## src/rtl/fifo_wlevel_mon.sv

```systemverilog
// ============================================================================
//  Module   : fifo_wlevel_mon
//  Brief    : Write-domain occupancy monitor for an async FIFO: read-pointer
//             synchronizer, registered fill level, almost-full, overflow and
//             pointer-corruption flags.
//  Revision : 1.0
// ============================================================================
`default_nettype none

module fifo_wlevel_mon #(
    parameter int N         = 4,
    parameter int AF_THRESH = 6,
    parameter int DROP_W    = 8
) (
    input  logic              wclk,
    input  logic              wrst_n,
    input  logic [N-1:0]      rptr,
    input  logic [N-1:0]      wptr,
    input  logic              winc,
    input  logic              wfull,
    input  logic              wovf_clr,
    output logic [N-1:0]      wq2_rptr,
    output logic [N-1:0]      wlevel,
    output logic              walmost_full,
    output logic              wovf,
    output logic [DROP_W-1:0] wdrop_cnt,
    output logic              wptr_err
);

    localparam int                DEPTH      = 1 << (N - 1);
    localparam logic [N-1:0]      c_DEPTH    = N'(DEPTH);
    localparam logic [N-1:0]      c_AF       = N'(AF_THRESH);
    localparam logic [DROP_W-1:0] c_DROP_MAX = '1;
    localparam logic [DROP_W-1:0] c_DROP_ONE = DROP_W'(1);

    logic [N-1:0]      r_sync1;
    logic [N-1:0]      r_wq2_rptr;
    logic [N-1:0]      r_wlevel;
    logic              r_walmost_full;
    logic              r_wovf;
    logic [DROP_W-1:0] r_wdrop_cnt;
    logic              r_wptr_err;

    logic [N-1:0]      w_rbin;
    logic [N-1:0]      w_wbin;
    logic [N-1:0]      w_lvl_next;
    logic              w_drop;
    logic              w_err;

    function automatic logic [N-1:0] gray2bin(input logic [N-1:0] g);
        logic [N-1:0] b;
        b[N-1] = g[N-1];
        for (int i = N - 2; i >= 0; i--) begin
            b[i] = b[i+1] ^ g[i];
        end
        return b;
    endfunction

    // Modular n-bit subtraction: the extra wrap bit keeps the difference
    // correct when either pointer has wrapped around the address space.
    always_comb begin
        w_rbin     = gray2bin(r_wq2_rptr);
        w_wbin     = gray2bin(wptr);
        w_lvl_next = w_wbin - w_rbin;
        w_drop     = winc & wfull;
        w_err      = (w_lvl_next > c_DEPTH);
    end

    always_ff @(posedge wclk or negedge wrst_n) begin
        if (!wrst_n) begin
            r_sync1        <= '0;
            r_wq2_rptr     <= '0;
            r_wlevel       <= '0;
            r_walmost_full <= 1'b0;
            r_wovf         <= 1'b0;
            r_wdrop_cnt    <= '0;
            r_wptr_err     <= 1'b0;
        end else begin
            r_sync1        <= rptr;
            r_wq2_rptr     <= r_sync1;
            r_wlevel       <= w_lvl_next;
            r_walmost_full <= (w_lvl_next >= c_AF);

            // Set conditions take priority over the clear in the same cycle.
            if (w_drop) begin
                r_wovf <= 1'b1;
            end else if (wovf_clr) begin
                r_wovf <= 1'b0;
            end

            if (wovf_clr) begin
                r_wdrop_cnt <= w_drop ? c_DROP_ONE : '0;
            end else if (w_drop && (r_wdrop_cnt != c_DROP_MAX)) begin
                r_wdrop_cnt <= r_wdrop_cnt + c_DROP_ONE;
            end

            if (w_err) begin
                r_wptr_err <= 1'b1;
            end else if (wovf_clr) begin
                r_wptr_err <= 1'b0;
            end
        end
    end

    assign wq2_rptr     = r_wq2_rptr;
    assign wlevel       = r_wlevel;
    assign walmost_full = r_walmost_full;
    assign wovf         = r_wovf;
    assign wdrop_cnt    = r_wdrop_cnt;
    assign wptr_err     = r_wptr_err;

endmodule

`default_nettype wire
```

## config.mk

```make
export PLATFORM = asap7
export DESIGN_NAME = fifo_wlevel_mon
export DESIGN_NICKNAME = d
export VERILOG_FILES = /design/src/rtl/fifo_wlevel_mon.sv
export SDC_FILE = /design/constraint.sdc
export NUM_CORES = 1
export LEC_CHECK = 0
export ABC_AREA = 1
export BUFFER_PORTS_ARGS = -buffer_cell BUFx2_ASAP7_75t_R
export CORE_UTILIZATION = 49
export CORNER = TC
export DETAILED_ROUTE_END_ITERATION = 10
export PLACE_DENSITY = 0.76
export SLEW_MARGIN = 20
export SYNTH_ARGS = -nofsm -noshare
export SYNTH_HDL_FRONTEND = slang
export SYNTH_SLANG_ARGS = --single-unit
```

## constraint.sdc

```tcl
# times in ps, capacitances in fF
create_clock -name wclk -period 270 [get_ports wclk]
set_input_delay 54 -clock wclk [delete_from_list [all_inputs] [get_ports wclk]]
set_output_delay 54 -clock wclk [all_outputs]
set_load 0.5 [all_outputs]
```

# ---- Word-level counts from Yosys, hierarchy flattened
# Index checks and enable logic that the tools add are counted.
dict set report op_classes {
  bitwise 7
  mux 6
  order_cmp 2
  n_reduce_logical 4
  eq_ne 1
  n_addsub 2
}
# operator n
set op_table {}
lappend op_table {{$mux W8} 2}
lappend op_table {{$add A8 B1 Y8 const B} 1}
lappend op_table {{$ne A8 B8 Y1 const B} 1}
lappend op_table {{$reduce_bool A2 Y1} 3}
lappend op_table {{$xor A1 B1 Y1} 6}
lappend op_table {{$ge A4 B3 Y1 const B} 1}
lappend op_table {{$gt A4 B4 Y1 const B} 1}
lappend op_table {{$mux W1} 4}
lappend op_table {{$sub A4 B4 Y4} 1}
lappend op_table {{$and A1 B1 Y1} 1}
lappend op_table {{$logic_and A1 B1 Y1} 1}
dict set report totals {
  elab_cells 29
  register_bits 23
}

# ---- Depth between registers and ports, before layout
# Gate-level depths: netlist of the first run.
dict set report logic_depth {
  depth_word 6
  ltp_mapped 9
}

# ---- Worst setup path after synthesis of the first run
# OpenSTA, ideal clock, no wires.
dict set report synth_timing {
  kind {register to register}
  start {register r_wq2_rptr[3], in the netlist wq2_rptr[3]}
  end {register r_wptr_err, in the netlist wptr_err}
  t_required_ps 247.0
  path_stages_with_launch 10
  arrival_time_ps 286.3
  setup_time_ps 23.0
  slack_ps -39.3
  path_cell_list {DFFASRHQNx1 > XOR2x2 > NAND2x1 > AOI21x1 > NOR2x1 > NAND2x2 > FAx1 > XNOR2x2 > AND3x1 > OAI21x1}
}
dict set report synth_via {
  elab_chain_len 6
  elab_cells_between_ends 7
  classes_between {add/sub (1); order compare (1); mux (1); bitwise (3); reduce/logical (1)}
}
# element line
set synth_rtl {}
lappend synth_rtl {{from (decl)} 37} ;# logic [N-1:0] r_wq2_rptr;
lappend synth_rtl {{from (signal assigned)} 80} ;# r_wq2_rptr <= r_sync1;
lappend synth_rtl {{$xor A1 B1 Y1 (3 in a row)} 54} ;# b[i] = b[i+1] ^ g[i];
lappend synth_rtl {{$sub A4 B4 Y4 *} 64} ;# w_lvl_next = w_wbin - w_rbin;
lappend synth_rtl {{$gt A4 B4 Y1 *} 66} ;# w_err = (w_lvl_next > c_DEPTH);
lappend synth_rtl {{$mux W1 / $reduce_bool A2 Y1 (equally long branches)} -}
lappend synth_rtl {{to (signal assigned)} 77} ;# r_wptr_err <= 1'b0;
lappend synth_rtl {{to (signal assigned)} 98} ;# r_wptr_err <= 1'b1;
lappend synth_rtl {{to (signal assigned)} 100} ;# r_wptr_err <= 1'b0;
lappend synth_rtl {{to (decl)} 42} ;# logic r_wptr_err;
# Mark *: on every way between the ends. The rest lies on a longest branch, timed or not.
# A chain may end at the register's enable or synchronous reset.

# ---- Worst setup path after layout of the first run
# Same ends and word-level chain as after synthesis.

==> reports/qor.yml, run 1 <==
critPathLaunchType: "register"
power_density_nw_per_um2: 8720
finalPower_mw: 0.243
grt_pass1_wl_um: 608
yosys_warnings: 1
track_usage: 0.0691
synth_top_area_frac: 0.439
wire_per_inst_um: 1.29
synth_top_cell_by_area: "DFFASRHQNx1"
drive_gt1_frac: 0.424
ys_ff_latch: 23
seq_area_frac_synth: 0.439
layout.nets: 251
clock_latency_ps: 49
timing.final.max_slew_violations: 0
grt_max_degree: 24
h-tree-depth: 1
die_h_um: 8.36
timing.final.ws_setup_ps: -35.2
top_usage_layer: "M3"
dr.pass1.iters: 2
min_period_ps: 305
rows: 23
arrival_ps: 338
worstMarginPinSlew_ps: 103
m3_usage: 0.167
end_kind: "register"
place_inst: 270
rsz0062_at_grt: "yes"
clock_path_buffers: 2
crit_fanout: 4
die_area_sq_um: 69.9
cts_buffers: 3
viasPerCell: 5.21
place.gp.congestion: 0.490
first_global_vias: 1543
drt_iter0_drc: 14
port_buffers: 31
holdCritPathClass: "input pin to asynchronous set/reset pin"
num_io_pins: 32
grt_use_m4: 0.0236
placed_area_sq_um: 26.9
layout.cells.non_filler: 282
maxCapViolCount: 0
syn_area_sq_um: 19.8
hold_viol_final: 0
crit_required_ps: 303
leakagePower_nw: 20.4
initial_utilization: 0.506
yosysMostFrequentCell: "INVx1"
crit_type: "register to register"
diodes: 0
synth.avg_cell_area_sq_um: 0.138
syn2layout_area_growth_pct: 40.3
fin_crit_sh: 1.13
holdWs_ps: 9.63
violations: "negative setup slack"
global_route.usage.m2: 0.115
netlist_top_cells_area: "DFFASRHQNx1 (44%), NAND2x1 (11%), OAI21x1 (8.2%)"
syn_inst: 144
drtAntennaViolNets: 0
path_clk_slew_ps: 38
design_area_sq_um: 27.8
maxSlewHeadroom: 0.679
totalWireLength_um: 364
skew_ps: 3.92
core-area_sq_um: 39.2
fill_cells: 211
dpl.hpwl_um: 299
post_synth_num_cell_types: 23
synth_commonest_cells: "INVx1 (30), NAND2x1 (25), DFFASRHQNx1 (23), OAI21x1 (14)"
cts.sink_count: 23
status: "finished, violations left"
setup_viol: 5
async_flop_share: 1.00
ir_drop_v: 0.00274
drcViolationCount: 0
cts-root-buf: "BUFx2"
grt_overflow_total: 0
die_w_um: 8.36
fmax_ghz: 3.28
cts_tree: "done"
vias: 1469
final.setup.tns_ps: -106
synth_flop_cell: "DFFASRHQNx1"
==> timing repair <==
action                                  CTS  global route
gates cloned                              0             0
hold buffers                              4             0
resized for setup                         2             0
pin swaps                                 5            10
hold endpoints to repair                  4             0
endpoints found under the setup margin   11            12
setup buffers                             2             3
==> report_power, final <==
part,internal (mW),switching [mW],total [mW]
sequential,0.0933,0.00549,0.0988
clock,0.0152,0.0302,0.0454
combinational,0.0494,0.0491,0.0985
==> per-layer routing <==
metal / part of all wire / wire (um)
M6: 0 / 0
M7: 0 / 0
M4: 0.080 / 29
M2: 0.30 / 109
M5: 0.055 / 20
M3: 0.56 / 205
==> cell usage in the layout (no fill, tap or decap) <==
master        n
FAx1          1
AND3x1        6
XOR2x2        7
INVx3         1
OR3x2         1
OAI21x1      14
NOR2x1        5
DFFASRHQNx1  23
AND4x2        1
BUFx3        31
BUFx6f        1
NAND2x2       5
XNOR2x2       2
OA21x2        2
NOR2x2        4
OR3x1         1
INVx2         2
BUFx2        39
NAND2x1      23
AO32x1        1
INVx1        29
AOI21x1       7
AO21x1        3
TIEHIx1      23
AND2x2        4
==> critical path: stages (launching register included) <==
cell         delay [ps]
DFFASRHQNx1          80
AND2x2               34
OAI21x1              19
AOI21x1              16
NOR2x1               22
NAND2x2              14
FAx1                 26
XNOR2x2              44
AND3x1               20
OAI21x1              12
==> cells by family after synthesis <==
kind of cell             share of synthesized area
XOR/XNOR                                    0.0727
AO/OA/AOI/OAI                                0.153
AND/OR/NAND/NOR                              0.242
adder cells (fa/ha/maj)                     0.0103
flip-flops                                   0.439
other                                      0.00220
buffers and inverters                       0.0801
==> area by class of cell <==
| class | count | area [sq um] | area share |
|---|---|---|---|
| flip-flops and latches | 23 | 8.72 | 0.313 |
| clock buffers | 4 | 0.292 | 0.0105 |
| well taps | 46 | 1.34 | 0.0482 |
| multi-input cells | 87 | 9.62 | 0.346 |
| tie cells | 23 | 1.01 | 0.0361 |
| repair buffers | 67 | 5.41 | 0.194 |
| inverters | 32 | 1.46 | 0.0524 |
==> path summary, 6_finish.rpt <==
check	slack [ps]	end	cells past startpoint	startpoint
worst min-delay path	10	wlevel[0]$_DFF_PN0_	1	wrst_n
worst min register to register	42	wq2_rptr[2]$_DFF_PN0_	1	r_sync1[2]$_DFF_PN0_
worst max register to register	-35	wptr_err$_DFFE_PN0P_	9	wq2_rptr[3]$_DFF_PN0_
max in group asynchronous	231	wq2_rptr[0]$_DFF_PN0_	1	wrst_n
worst max-delay path	-35	wptr_err$_DFFE_PN0P_	9	wq2_rptr[3]$_DFF_PN0_
min in group wclk	15	r_sync1[1]$_DFF_PN0_	2	rptr[1]
==> metrics by stage <==
step                setup slack [ps]   util
finish                         -35.2  0.710
global route                   -45.7  0.710
CTS                            -34.6  0.705
detailed placement             -33.5  0.685
global placement               -27.0  0.685
floorplan                      -34.7      -
==> registers in the layout, indices dropped and copies added, names as in the netlist <==
register	cells
wdrop_cnt	8
r_sync1	4
wlevel	4
wq2_rptr	4
walmost_full	1
wovf	1
wptr_err	1
Power figures use the tool's default switching activity.
==> inputs of run 2 (changes only) <==
- RECOVER_POWER: not set -> 100
- SETUP_SLACK_MARGIN: not set -> 15.0
==> reports/qor.yml, run 2 (synthesized netlist as in run 1, its figures left out) <==
status: "finished, violations left"
violations: "negative setup slack"
die_w_um: 8.36
drt_iter0_drc: 25
cts.sink_count: 23
syn2layout_area_growth_pct: 39.1
arrival_ps: 338
worstPathCellList: "AND2x2, OAI21x1, AOI21x1, NOR2x1, NAND2x2, FAx1, XNOR2x2, AND3x1, OAI21x1"
timing.final.max_slew_violations: 0
sw_frac_of_total: 0.351
p_sw_mw: 0.0846
worst-path-buf-inv: 0
cts-root-buf: "BUFx2"
rsz0062_at_grt: "yes"
vias: 1455
layout_commonest_cell: "BUFx2"
layout.nets: 249
dr.pass1.iters: 2
drtAntennaViolNets: 0
h-tree-depth: 1
grt_max_degree: 24
rows: 23
drcViolationCount: 0
place.gp.congestion: 0.490
crit_type: "register to register"
power_density_nw_per_um2: 8750
finalPower_mw: 0.241
crit_fanout: 4
largest_reg_flops: 8
clkPwrFrac: 0.188
track_usage: 0.0693
ir_drop_v: 0.00273
cts_tree: "done"
place_ws_ps: -33.5
die_area_sq_um: 69.9
port_buffers: 31
leakagePower_nw: 19.8
maxCapViolCount: 0
slowest_stage: "DFFASRHQNx1"
skew_ps: 4.45
diodes: 0
initial_utilization: 0.506
totalWireLength_um: 360
grt_overflow_total: 0
fin_crit_sh: 1.13
worstMarginPinSlew_ps: 103
clock_latency_ps: 49
path_clk_slew_ps: 38
hold_viol_final: 0
critPathTopFamily: "simple AND/OR/NAND/NOR gates"
fill_cells: 218
crit_top_cell: "OAI21x1"
max_stage_delay_ps: 80
timing.final.ws_setup_ps: -34.9
viasPerCell: 5.20
holdCritPathClass: "input pin to asynchronous set/reset pin"
maxSlewHeadroom: 0.679
crit_required_ps: 303
setup_viol: 5
min_period_ps: 305
power_frac_comb: 0.402
fmax_ghz: 3.28
drive_gt1_frac: 0.423
cts_buffers: 3
dpl.hpwl_um: 299
wire_per_inst_um: 1.29
end_kind: "register"
critPathLaunchType: "register"
num_io_pins: 32
clock_path_buffers: 2
first_global_vias: 1533
final_cell_mix: "BUFx2 (45), INVx1 (28)"
core-area_sq_um: 39.2
die_h_um: 8.36
grt_pass1_wl_um: 609
power_frac_seq: 0.409
internal_power_mw: 0.157
run 2: cell count changes in the layout (fill, tap and decap cells not counted):
cell / before / now
BUFx3: 31 / 23
INVx2: 2 / 3
BUFx2: 39 / 45
INVx1: 29 / 28
run 2: worst paths after layout:
kind	start	endpoint	slack [ps]	cells past startpoint
min reg2reg	r_sync1[2]$_DFF_PN0_	wq2_rptr[2]$_DFF_PN0_	41	1
max in group asynchronous	wrst_n	wq2_rptr[0]$_DFF_PN0_	231	1
min in group wclk	rptr[1]	r_sync1[1]$_DFF_PN0_	15	2
max reg2reg	wq2_rptr[3]$_DFF_PN0_	wptr_err$_DFFE_PN0P_	-35	9
min	wrst_n	wlevel[0]$_DFF_PN0_	10	1
max	wq2_rptr[3]$_DFF_PN0_	wptr_err$_DFFE_PN0P_	-35	9
run 2: timing repair:
item / CTS / global route
gates cloned: 0 / 0
setup endpoints to repair: 13 / 14
setup buffers: 3 / 1
hold buffers: 4 / 0
endpoints found under the hold margin: 4 / 0
resized for setup: 2 / 1
pin swaps: 13 / 1
run 2: per-layer routing:
metal	routed length, um	track usage
M6	0	0
M3	203	0.165
M2	106	0.118
M7	0	0
M5	20	0.0286
M4	30	0.0236
run 2: area by class of cell:
cell class	count	area [sq um]	area share
clock buffers	4	0.292	0.0106
well taps	46	1.34	0.0486
inverters	32	1.47	0.0534
flip-flops and latches	23	8.72	0.316
multi-input cells	87	9.62	0.349
repair buffers	65	5.15	0.186
tie cells	23	1.01	0.0365
run 2: power by group through the flow:
stage | combinational [mW] | clock (mW) | sequential (mW)
after global routing | 0.103 | 0.0483 | 0.0993
after CTS | 0.0987 | 0.0461 | 0.0989
after floorplan | 0.0567 | 0 | 0.102
after global placement | 0.0945 | 0 | 0.102
final | 0.0971 | 0.0455 | 0.0988
after detailed placement | 0.0967 | 0 | 0.102
run 2: worst reg2reg max path, stage delays in order, from the launching register on:
cell         delay, ps
DFFASRHQNx1         80
AND2x2              35
OAI21x1             19
AOI21x1             17
NOR2x1              22
NAND2x2             14
FAx1                26
XNOR2x2             44
AND3x1              20
OAI21x1             12
run 2: stage by stage:
| step | cells | cell area [sq um] | hold WS, ps | utilization | TNS [ps] |
|---|---|---|---|---|---|
| after global routing | 280 | 27.6 | 11.1 | 0.703 | -169 |
| after detailed placement | 270 | 26.9 | 47.5 | 0.685 | -105 |
| final | 280 | 27.6 | 9.83 | 0.703 | -107 |
| after floorplan | 166 | 20.9 | 32.8 | - | -190 |
| after CTS | 280 | 27.7 | 12.2 | 0.705 | -115 |
| after global placement | 270 | 26.9 | 47.0 | 0.685 | -52.2 |
